$ cat src/rtl/pio_bank_gen.sv
// Avalon-MM parallel I/O bank: synchronised and debounced inputs with edge
// capture and a maskable level interrupt, plus an output register with atomic set/clear.
module pio_bank_gen #(
    parameter int unsigned          IN_WIDTH        = 8,
    parameter int unsigned          OUT_WIDTH       = 8,
    parameter int unsigned          DEBOUNCE_CYCLES = 16,
    parameter logic [OUT_WIDTH-1:0] OUT_RESET       = '0
) (
    input  logic                 clk_clk,
    input  logic                 reset_reset_n,
    input  logic [2:0]           avs_address,
    input  logic                 avs_read,
    input  logic                 avs_write,
    input  logic [31:0]          avs_writedata,
    output logic [31:0]          avs_readdata,
    input  logic [IN_WIDTH-1:0]  in_export,
    output logic [OUT_WIDTH-1:0] out_export,
    output logic                 irq
);

    typedef enum logic [2:0] {
        ADDR_DATA     = 3'd0,
        ADDR_OUT      = 3'd1,
        ADDR_OUTSET   = 3'd2,
        ADDR_OUTCLR   = 3'd3,
        ADDR_IRQMASK  = 3'd4,
        ADDR_EDGECAP  = 3'd5,
        ADDR_EDGEMODE = 3'd6,
        ADDR_RSVD     = 3'd7
    } addr_e;

    typedef enum logic [1:0] {
        MODE_RISE = 2'd0,
        MODE_FALL = 2'd1,
        MODE_BOTH = 2'd2,
        MODE_OFF  = 2'd3
    } mode_e;

    logic [IN_WIDTH-1:0]  r_sync1, r_sync2, w_deb, r_deb_d1;
    logic [IN_WIDTH-1:0]  r_edgecap, r_irqmask, w_edge, w_cap_clr;
    logic [OUT_WIDTH-1:0] r_out;
    logic [31:0]          r_rdata, w_rdata;
    mode_e                r_mode;
    logic                 r_irq;
    addr_e                w_addr;
    logic                 w_unused;

    assign w_addr   = addr_e'(avs_address);
    assign w_unused = ^avs_writedata;

    always_ff @(posedge clk_clk or negedge reset_reset_n) begin
        if (!reset_reset_n) begin
            r_sync1 <= '0;
            r_sync2 <= '0;
        end else begin
            r_sync1 <= in_export;
            r_sync2 <= r_sync1;
        end
    end

    generate
        if (DEBOUNCE_CYCLES == 0) begin : g_nodeb
            assign w_deb = r_sync2;
        end else begin : g_deb
            localparam int unsigned     CW       = $clog2(DEBOUNCE_CYCLES + 1);
            localparam logic [CW-1:0]   CNT_LAST = CW'(DEBOUNCE_CYCLES - 1);
            logic [IN_WIDTH-1:0] r_deb;
            logic [CW-1:0]       r_cnt [IN_WIDTH];

            // A mismatch must persist DEBOUNCE_CYCLES cycles; any agreement restarts the count.
            always_ff @(posedge clk_clk or negedge reset_reset_n) begin
                if (!reset_reset_n) begin
                    r_deb <= '0;
                    for (int unsigned i = 0; i < IN_WIDTH; i++) r_cnt[i] <= '0;
                end else begin
                    for (int unsigned i = 0; i < IN_WIDTH; i++) begin
                        if (r_sync2[i] == r_deb[i]) begin
                            r_cnt[i] <= '0;
                        end else if (r_cnt[i] == CNT_LAST) begin
                            r_deb[i] <= r_sync2[i];
                            r_cnt[i] <= '0;
                        end else begin
                            r_cnt[i] <= r_cnt[i] + CW'(1);
                        end
                    end
                end
            end
            assign w_deb = r_deb;
        end
    endgenerate

    always_comb begin
        w_edge = '0;
        case (r_mode)
            MODE_RISE: w_edge = w_deb & ~r_deb_d1;
            MODE_FALL: w_edge = ~w_deb & r_deb_d1;
            MODE_BOTH: w_edge = w_deb ^ r_deb_d1;
            default:   w_edge = '0;
        endcase
    end

    assign w_cap_clr = (avs_write && w_addr == ADDR_EDGECAP) ? avs_writedata[IN_WIDTH-1:0] : '0;

    // New edges are OR-ed in after the clear so a coincident edge keeps its bit set.
    always_ff @(posedge clk_clk or negedge reset_reset_n) begin
        if (!reset_reset_n) begin
            r_deb_d1  <= '0;
            r_edgecap <= '0;
            r_irq     <= 1'b0;
        end else begin
            r_deb_d1  <= w_deb;
            r_edgecap <= (r_edgecap & ~w_cap_clr) | w_edge;
            r_irq     <= |(r_edgecap & r_irqmask);
        end
    end

    always_ff @(posedge clk_clk or negedge reset_reset_n) begin
        if (!reset_reset_n) begin
            r_out     <= OUT_RESET;
            r_irqmask <= '0;
            r_mode    <= MODE_RISE;
        end else if (avs_write) begin
            case (w_addr)
                ADDR_OUT:      r_out     <= avs_writedata[OUT_WIDTH-1:0];
                ADDR_OUTSET:   r_out     <= r_out | avs_writedata[OUT_WIDTH-1:0];
                ADDR_OUTCLR:   r_out     <= r_out & ~avs_writedata[OUT_WIDTH-1:0];
                ADDR_IRQMASK:  r_irqmask <= avs_writedata[IN_WIDTH-1:0];
                ADDR_EDGEMODE: r_mode    <= mode_e'(avs_writedata[1:0]);
                default: ;
            endcase
        end
    end

    always_comb begin
        w_rdata = '0;
        case (w_addr)
            ADDR_DATA:     w_rdata[IN_WIDTH-1:0]  = w_deb;
            ADDR_OUT:      w_rdata[OUT_WIDTH-1:0] = r_out;
            ADDR_IRQMASK:  w_rdata[IN_WIDTH-1:0]  = r_irqmask;
            ADDR_EDGECAP:  w_rdata[IN_WIDTH-1:0]  = r_edgecap;
            ADDR_EDGEMODE: w_rdata[1:0]           = r_mode;
            default:       w_rdata                = '0;
        endcase
    end

    always_ff @(posedge clk_clk or negedge reset_reset_n) begin
        if (!reset_reset_n) begin
            r_rdata <= '0;
        end else if (avs_read) begin
            r_rdata <= w_rdata;
        end
    end

    assign avs_readdata = r_rdata;
    assign out_export   = r_out;
    assign irq          = r_irq;

endmodule

$ cat config.mk
export PLATFORM = ihp-sg13g2
export DESIGN_NAME = pio_bank_gen
export DESIGN_NICKNAME = d
export VERILOG_FILES = /design/src/rtl/pio_bank_gen.sv
export SDC_FILE = /design/constraint.sdc
export NUM_CORES = 1
export LEC_CHECK = 0
export BUFFER_PORTS_ARGS = -buffer_cell sg13g2_buf_4
export CAP_MARGIN = 20
export CORE_ASPECT_RATIO = 1.2
export CORE_MARGIN = 22
export CORE_UTILIZATION = 55
export CTS_CLUSTER_SIZE = 7
export DETAILED_ROUTE_END_ITERATION = 8
export GPL_TIMING_DRIVEN = 0
export PLACE_DENSITY_LB_ADDON = 0.05
export RECOVER_POWER = 25
export SYNTH_ARGS = -nofsm -noshare
export SYNTH_HDL_FRONTEND = slang
export SYNTH_SLANG_ARGS = --single-unit
$ cat constraint.sdc
create_clock -name clk_clk -period 1 [get_ports clk_clk]
set_clock_uncertainty 0.05 [all_clocks]
set_input_delay 0.1 -clock clk_clk [delete_from_list [all_inputs] [get_ports clk_clk]]
set_output_delay 0.1 -clock clk_clk [all_outputs]
set_load 0.05 [all_outputs]
==> run metrics, run 1 <==
global route overflow=0; TritonCTS Buffers=17; Core ar.=14900 sq um; placed insts=481; crit-path cells=buf_4, dlygate4sd3_1, nand2_2, nor2_2, mux2_1; post-route cell area=9980 sq um; Post-route DRC=0; H-tree depth=4; Finished Layout Cells=524; critical path fanouts, max=8; gr usage total=6.87%; worst stage delay on the critical path=400 ps; Leak=372 nW; Via Count=3070; CTS Buffer Depth=2; outcome=finished, violations left; simple-gate share of the synthesized area=12.3%; Tapcells=0; final WL=13600 um; RSZ-0062 raised after global routing=no; Yosys warnings=1; CTS tree=built; drt pass-1 iters=4; Placement Cell Area=9220 sq um; violated checks=fanout limit; Synth top area share=62.8%; Cell Pwr Density=979 nW/um^2; largest family of logic cells by synthesized area=simple AND/OR/NAND/NOR gates; largest cells by area after synthesis=dfrbpq_1, mux2_1, nor2_1; Worst-Margin Slew=384 ps; Metal4 WL=285 um; Critical R2R Launch=r_mode[0]$_DFFE_PN0P_; Critical Path RT=1170 ps; row count=35; sequential element share of the synthesized area=62.8%; count leader, synth=dfrbpq_1; Max Freq=1070 MHz; Synth Flop Type=dfrbpq_1; largest net degree at the start of global routing=17; Layout area overhead=19.5%; Filler cells=676; Clock transition at path regs=40 ps; Worst setup SP type=primary input; 1st-iter DRT viols=158; Max-Cap Viols=0; die area=28000 sq um; Num Clock Sinks=107; total power=9.77 mW; Setup violations, final=0; slowest CP cell=dlygate4sd3_1; type of the most critical hold path=primary input to register; post-layout min period=939 ps; endpoints failing hold=0; Chip Width=157 um; post-synthesis xor/xnor area fraction=7.12%; Hold Startpoint=avs_address[2]; # port buffers=37; synth cell count leaders=dfrbpq_1, nor2_1, buf_1; worst hold stages=4; RD Place Congestion=0.518; Ports=88; reg-to-reg setup timing slack=70 ps; Die Ht=179 um; first-pass GRT wire length=21200 um; Distinct cells, synth=26; Mapped Area=8350 sq um; complex-gate fraction of the synthesized area=5.99%; Seq cells post-synth=107; antenna violations before repair=0; peak supply drop=13500 uV; ratio of cells with drive above 1 in the final layout=11.3%; vias in the first global route=3173; Reg area=5240 sq um; Final nets=568; Setup CP Type=primary input to register; Tcrit/Tclk final=93.9%; Vias/cell=5.86; leading area contributor after synthesis=dfrbpq_1; critical path capture point type=register; Root Buffer=buf_4; TNS Setup=0 ps; ANT nets after route=0; Metal3 wire len=5770 um; n_diodes=0; Slew HR=84.7%; mux share of post-synthesis cell area=7.08%; multi-input logic area=2710 sq um; WL Metal2=7520 um; reg-to-reg endpoint=r_edgecap[0]$_DFF_PN0_; worst-case hold path end point=avs_readdata[2]$_DFFE_PN0P_; WP data arrival=1110 ps; worst reg-to-reg path cell count=5; Syn Area/Cell=21.0 sq um; post-DR wirelength/cell=25.9 um; Post-Syn Instances=398; DP HPWL=10200 um; fin. max-slew vios=0; Worst-Skew Late Latency=340 ps; max-fanout violation count=1; starting density of the core=56.2%
## worst max-delay path by stage
stage,from,endpoint,slack [ps],cells after the start
2_1_floorplan,avs_address[2],r_irqmask[5]$_DFFE_PN0P_,140,5
4_1_cts,reset_reset_n,r_irqmask[7]$_DFFE_PN0P_,80,5
5_1_grt,r_mode[0]$_DFFE_PN0P_,r_edgecap[0]$_DFF_PN0_,30,5
3_5_place_dp,reset_reset_n,r_irqmask[7]$_DFFE_PN0P_,-270,5
3_3_place_gp,reset_reset_n,g_deb.r_cnt[32]$_DFF_PN0_,-80,1
6_report,avs_write,r_irqmask[0]$_DFFE_PN0P_,60,5
## cells in the final DEF, fill, tap and decap left out
master | Yosys | routed
a21oi_1 | 18 | 18
a221oi_1 | 2 | 2
a22oi_1 | 20 | 20
and2_1 | 9 | 9
buf_1 | 27 | 49
buf_16 | 1 | 1
buf_2 | 2 | 4
buf_4 | 2 | 33
buf_8 | 0 | 16
dfrbpq_1 | 107 | 107
dlygate4sd2_1 | 0 | 8
dlygate4sd3_1 | 0 | 19
inv_1 | 19 | 24
mux2_1 | 20 | 20
mux4_1 | 6 | 6
nand2_1 | 17 | 17
nand2_2 | 1 | 1
nand2b_1 | 1 | 1
nand3_1 | 10 | 10
nand4_1 | 10 | 10
nor2_1 | 50 | 50
nor2_2 | 1 | 1
nor2b_1 | 20 | 20
nor2b_2 | 1 | 1
nor3_2 | 2 | 2
o21ai_1 | 10 | 10
tielo | 1 | 24
xnor2_1 | 24 | 24
xor2_1 | 17 | 17
## worst max-delay path, delay by kind of cell
kind,cells,cell delay (ps)
mux,1,230
simple gates,2,320
buf+inv,2,470
## area by class of cell
cell class,count,share of cell area [%]
repair buffers,81,10.4
inverters,19,1.04
flip-flops and latches,107,52.5
tie cells,24,1.75
clock inverters,5,0.273
multi-input cells,239,27.2
plain buffers,32,2.89
clock buffers,17,3.93
## sequential cells by signal (all words and copies together) (netlist names)
signal,count
r_sync2,8
irq,1
g_deb.r_cnt,40
r_sync1,8
out_export,8
g_deb.r_deb,8
r_edgecap,8
avs_readdata,8
r_mode,2
r_irqmask,8
r_deb_d1,8
## power breakdown
group | switching, mW | internal (mW)
Sequential | 0.201 | 6.22
Combinational | 0.679 | 0.498
Clock | 0.951 | 1.22
Total | 1.83 | 7.94
## stage by stage
step / util (%) / setup slack [ps] / hold slack (ps)
after floorplan: - / 137 / 82.2
after global placement: 61.0 / -77.6 / 135
after detailed placement: 62.1 / -272 / 134
after CTS: 67.0 / 81.5 / 2.33
after global routing: 67.2 / 29.1 / 24.2
final: 67.2 / 61.4 / 45.2
## layer usage
layer,track usage [%],vias up,share of wire [%]
Metal1,-,1647,-
Metal4,0,0,2.1
Metal5,0,-,0
Metal2,18.0,1376,55
Metal3,10.4,47,43
## logic make-up (layout without fill, tap and decap cells)
| group | count (synthesis) | after routing |
|---|---|---|
| mux | 26 | 26 |
| simple gates | 122 | 122 |
| buf+inv | 51 | 154 |
| xor+xnor | 41 | 41 |
| compound gates | 50 | 50 |
| flops | 107 | 107 |
| other cells | 1 | 24 |
## timing repair
item                       in CTS  in global routing
setup endpoints to repair       8                  0
hold endpoints to repair       35                  2
setup buffers                   2                  0
gates resized for setup         1                  0
hold buffers                   18                  1
Note: power is estimated with default switching activity, not from simulation.
==> run 2, diff against run 1 <==
--- a/config.mk
+++ b/config.mk
@@ -5,13 +5,13 @@
 export SDC_FILE = /design/constraint.sdc
 export NUM_CORES = 1
 export LEC_CHECK = 0
-export BUFFER_PORTS_ARGS = -buffer_cell sg13g2_buf_4
 export CAP_MARGIN = 20
 export CORE_ASPECT_RATIO = 1.2
 export CORE_MARGIN = 22
-export CORE_UTILIZATION = 55
+export CORE_UTILIZATION = 60
 export CTS_CLUSTER_SIZE = 7
 export DETAILED_ROUTE_END_ITERATION = 8
+export DONT_BUFFER_PORTS = 1
 export GPL_TIMING_DRIVEN = 0
 export PLACE_DENSITY_LB_ADDON = 0.05
 export RECOVER_POWER = 25
==> run metrics, run 2 (synthesized netlist as in run 1, its figures left out) <==
CTS tree=built; TritonCTS Buffers=17 (unchanged); number of flip-flops under the largest register name=40 (unchanged); placed insts=426 (-11%); critical path fanouts, max=8 (unchanged); Layout area overhead=12.5%; final WL=12700 um (-6.6%); Root Buffer=buf_4; Comb power frac=7.3% (-4.7 points); post-DR wirelength/cell=26.8 um (+3.3%); sequential share of power=69.7% (+4.0 points); Worst-Margin Slew=357 ps (-26.7 ps); Critical Path RT=1160 ps (about the same); Tcrit/Tclk final=92.2% (-1.7 points); Ports=88 (unchanged); Clock transition at path regs=40 ps (about the same); Setup violations, final=0 (unchanged); switching pwr=1.75 mW (-4.6%); Filler cells=618 (-8.6%); first-pass GRT wire length=19900 um (-6.3%); Setup CP Type=register to register; reg-to-reg setup timing slack=80 ps (about the same); peak supply drop=9630 uV (-29%); TNS Setup=0 ps (unchanged); Slew HR=85.8% (+1.1 points); critical path capture point type=register; Max Freq=1080 MHz (+1.8%); multi-input logic area=2710 sq um (unchanged); WP data arrival=1080 ps (-30 ps); RSZ-0062 raised after global routing=no; Via Count=2844 (-7.4%); largest net degree at the start of global routing=108 (+91); global route overflow=0 (unchanged); RD Place Congestion=0.530 (+2.2%); Chip Width=152 um (-3.1%); die area=26300 sq um (-6.2%); post-layout min period=922 ps (-16.7 ps); switching share of power=18.3% (-0.41 points); gr usage total=6.71% (-0.16 points); Num Clock Sinks=107 (unchanged); Max-Cap Viols=0 (unchanged); Vias/cell=6.00 (+2.4%); antenna violations before repair=0 (unchanged); CTS Buffer Depth=2 (unchanged); vias in the first global route=2934 (-7.5%); clock share of power=23.0% (+0.8 points); Largest Register=g_deb.r_cnt; most frequent cells in the layout=dfrbpq_1, nor2_1, buf_1; violated checks=hold timing, fanout limit; Tapcells=0 (unchanged); starting density of the core=60.5% (+4.2 points); hold_buf cts=22 (+4); type of the most critical hold path=primary input to asynchronous set/reset pin; Worst setup SP type=register; endpoints failing hold=107 (+107); 1st-iter DRT viols=148 (-6.3%); Die Ht=173 um (-3.2%); Worst-Skew Late Latency=340 ps (about the same); n_diodes=0 (unchanged); row count=34 (-2.9%); fin. max-slew vios=0 (unchanged); H-tree depth=4 (unchanged); max-fanout violation count=1 (unchanged); DP HPWL=8840 um (-13%); drt pass-1 iters=4 (unchanged); Internal Power=7.78 mW (-2.0%); outcome=finished, violations left; ratio of cells with drive above 1 in the final layout=6.54% (-4.7 points); Leak=335 nW (-10%); Final nets=518 (-8.8%); ANT nets after route=0 (unchanged); Reg area=5240 sq um (unchanged); most common cell after layout, fill and taps aside=dfrbpq_1; # port buffers=0 (-100%); Core ar.=13800 sq um (-7.0%); Cell Pwr Density=1010 nW/um^2 (+3.5%); Finished Layout Cells=474 (-9.5%); Post-route DRC=0 (unchanged); Hold WS=-177 ps (-222 ps)
[run 2: changes by cell type in the layout (fill, tap and decap cells not counted)]
cell | before | now
buf_4 | 33 | 3
buf_1 | 49 | 32
dlygate4sd2_1 | 8 | 0
dlygate4sd3_1 | 19 | 22
buf_8 | 16 | 18
[run 2: cell type report]
class,count,share of cell area (%)
sequential,107,55.8
multi-input combinational,239,28.9
timing repair buffer,31,4.90
clock buffer,17,4.17
buffer,32,3.07
tie,24,1.85
inverter,19,1.10
clock inverter,5,0.290
[run 2: timing repair]
item,in CTS,in global routing
gates cloned,0,0
endpoints found under the hold margin,149,107
setup endpoints to repair,7,16
pin swaps,1,2
gates resized for setup,0,1
setup buffers,2,2
[run 2: per-stage QoR]
stage	hold WS [ps]	setup WS (ps)	cell area, sq um	util, %	power (mW)
finish	-177	78.2	9400	68.0	9.53
global route	-169	30.2	9400	68.0	9.84
CTS	-140	0.936	9350	67.7	9.58
detailed placement	82.4	-201	8560	61.9	7.31
global placement	82.4	-9.51	8520	61.7	7.27
floorplan	82.2	137	8520	-	7.12
[run 2: power by group through the flow]
stage | Combinational, mW | Clock (mW) | Sequential [mW]
floorplan | 0.494 | 0 | 6.63
global placement | 0.572 | 0 | 6.70
detailed placement | 0.596 | 0 | 6.71
CTS | 0.682 | 2.25 | 6.65
global route | 0.766 | 2.39 | 6.68
finish | 0.697 | 2.19 | 6.64
[run 2: critical path, stage by stage (launching register included)]
cell	delay [ps]
dfrbpq_1	210
buf_1	130
buf_2	160
nor2b_1	130
a22oi_1	70
o21ai_1	40
[run 2: path summary, 6_finish.rpt]
kind,start,to,depth (start not counted)
setup / recovery,r_mode[0]$_DFFE_PN0P_,r_edgecap[0]$_DFF_PN0_,5
hold / removal,reset_reset_n,g_deb.r_cnt[0]$_DFF_PN0_,0
setup reg to reg,r_mode[0]$_DFFE_PN0P_,r_edgecap[0]$_DFF_PN0_,5
hold reg to reg,r_sync1[2]$_DFF_PN0_,r_sync2[2]$_DFF_PN0_,0
max in group asynchronous,reset_reset_n,r_edgecap[6]$_DFF_PN0_,0
min in group clk_clk,avs_address[0],r_edgecap[0]$_DFF_PN0_,4
[run 2: per-layer routing]
metal	track usage [%]	routed length, um
Metal5	0	6
Metal4	0.260	528
Metal3	10.0	5270
Metal2	17.5	6870
==> run 3, diff against run 2 <==
--- a/config.mk
+++ b/config.mk
@@ -15,6 +15,8 @@
 export GPL_TIMING_DRIVEN = 0
 export PLACE_DENSITY_LB_ADDON = 0.05
 export RECOVER_POWER = 25
+export REMOVE_ABC_BUFFERS = 1
+export SKIP_LAST_GASP = 1
 export SYNTH_ARGS = -nofsm -noshare
 export SYNTH_HDL_FRONTEND = slang
 export SYNTH_SLANG_ARGS = --single-unit
==> constraint.sdc (replaced) <==
create_clock -name clk_clk -period 0.9 [get_ports clk_clk]
set_clock_uncertainty 0.05 [all_clocks]
set_input_delay 0.09 -clock clk_clk [delete_from_list [all_inputs] [get_ports clk_clk]]
set_output_delay 0.09 -clock clk_clk [all_outputs]
set_load 0.05 [all_outputs]
==> run metrics, run 3 (synthesized netlist as in run 1, its figures left out) <==
global route overflow=0 (unchanged); Metal4 WL=165 um (-69%); outcome=finished, violations left; gr usage total=6.66% (-0.052 points); die area=26300 sq um (unchanged); critical path fanouts, max=3 (-5); drt pass-1 iters=4 (unchanged); TritonCTS Buffers=17 (unchanged); RD Place Congestion=0.532 (+0.32%); Hold WS=-190 ps (-13.2 ps); DP HPWL=8470 um (-4.2%); # port buffers=0 (unchanged); Setup CP Type=register to register; Metal3 wire len=5220 um (-0.97%); RSZ-0062 raised after global routing=no; Leak=355 nW (+6.0%); Setup violations, final=0 (unchanged); Layout area overhead=8.17%; Core ar.=13800 sq um (unchanged); ratio of cells with drive above 1 in the final layout=6.21% (-0.33 points); number of flip-flops under the largest register name=40 (unchanged); row count=34 (unchanged); Cell Pwr Density=1170 nW/um^2 (+15%); starting density of the core=60.5% (unchanged); Ports=88 (unchanged); Tcrit/Tclk final=95.1% (+3.0 points); Chip Width=152 um (unchanged); Vias/cell=6.29 (+4.9%); Root Buffer=buf_4; hold_buf cts=19 (-14%); violated checks=hold timing, fanout limit; H-tree depth=4 (unchanged); Post-route DRC=0 (unchanged); first-pass GRT wire length=19700 um (-0.65%); type of the most critical hold path=primary input to asynchronous set/reset pin; Worst-Margin Slew=392 ps (+35.5 ps); critical path capture point type=register; Tapcells=0 (unchanged); Max-Cap Viols=0 (unchanged); vias in the first global route=2824 (-3.7%); final WL=12600 um (-0.92%); CTS Buffer Depth=2 (unchanged); Worst setup SP type=register; Top Layer Used=Metal4; WP data arrival=1020 ps (-60 ps); fin. max-slew vios=0 (unchanged); total power=10.6 mW (+11%); Largest Register=g_deb.r_cnt; Worst-Skew Late Latency=340 ps (about the same); Max Freq=1170 MHz (+7.7%); post-route cell area=9040 sq um (-3.9%); Critical Path RT=1070 ps (-90 ps); TNS Setup=0 ps (unchanged); Slew HR=84.4% (-1.4 points); endpoints failing hold=132 (+23%); max-fanout violation count=1 (unchanged); Num Clock Sinks=107 (unchanged); n_diodes=0 (unchanged); antenna violations before repair=0 (unchanged); most frequent cells in the layout=dfrbpq_1, nor2_1, xnor2_1, inv_1, tielo; WL Metal2=7180 um (+4.4%); post-DR wirelength/cell=28.9 um (+8.0%); most common cell after layout, fill and taps aside=dfrbpq_1; ANT nets after route=0 (unchanged); Clock transition at path regs=40 ps (about the same); Die Ht=173 um (unchanged); Placement Cell Area=8250 sq um (-3.5%); Core Util, Final=65.4% (-2.6 points); CTS tree=built; largest net degree at the start of global routing=108 (unchanged); 1st-iter DRT viols=134 (-9.5%); Final nets=479 (-7.5%); Via Count=2737 (-3.8%); peak supply drop=21800 uV (+130%); post-layout min period=856 ps (-65.6 ps)
==> run 3: final cells by class <==
cell class	count	area [sq um]
Inverter	19	103
Clock inverter	5	27.2
Fill cell	635	4780
Timing Repair Buffer	24	379
Sequential cell	107	5250
Clock buffer	17	392
Tie cell	24	174
Multi-Input combinational cell	239	2710
==> run 3: worst paths after layout <==
kind / cells past startpoint / endpoint / startpoint / slack, ps
max: 3 / avs_readdata[6]$_DFFE_PN0P_ / out_export[6]$_DFFE_PN0P_ / 40
min: 0 / g_deb.r_cnt[2]$_DFF_PN0_ / reset_reset_n / -190
max reg2reg: 3 / avs_readdata[6]$_DFFE_PN0P_ / out_export[6]$_DFFE_PN0P_ / 40
min reg2reg: 0 / r_sync2[0]$_DFF_PN0_ / r_sync1[0]$_DFF_PN0_ / 140
max in group asynchronous: 0 / g_deb.r_cnt[11]$_DFF_PN0_ / reset_reset_n / 930
min in group clk_clk: 3 / avs_readdata[0]$_DFFE_PN0P_ / avs_address[1] / -150
==> run 3: per-layer routing <==
metal	up-vias	global-route usage, %
Metal1	1459	-
Metal2	1238	17.8
Metal3	40	9.84
Metal4	0	0
Metal5	-	0
==> run 3: power breakdown <==
part / internal [mW] / switching, mW
sequential: 6.92 / 0.471
clock: 1.36 / 1.09
combinational: 0.359 / 0.363
==> run 3: worst max-delay path, cell delays in order (launching register included) <==
cell	delay [ps]
dfrbpq_1	350
mux4_1	230
a22oi_1	60
inv_1	50
==> run 3: repair_timing <==
item                                   in CTS  in global routing
endpoints found under the hold margin     149                132
gates resized for setup                     2                  4
pin swaps                                   1                  0
setup endpoints to repair                   8                 10
setup buffers                               1                  1
==> run 3: per-stage QoR <==
step | cells | worst slack, ps
after CTS | 434 | 4.04
after floorplan | 389 | 73.4
after global routing | 435 | 8.82
final | 435 | 43.8
after global placement | 389 | -288
after detailed placement | 392 | -354
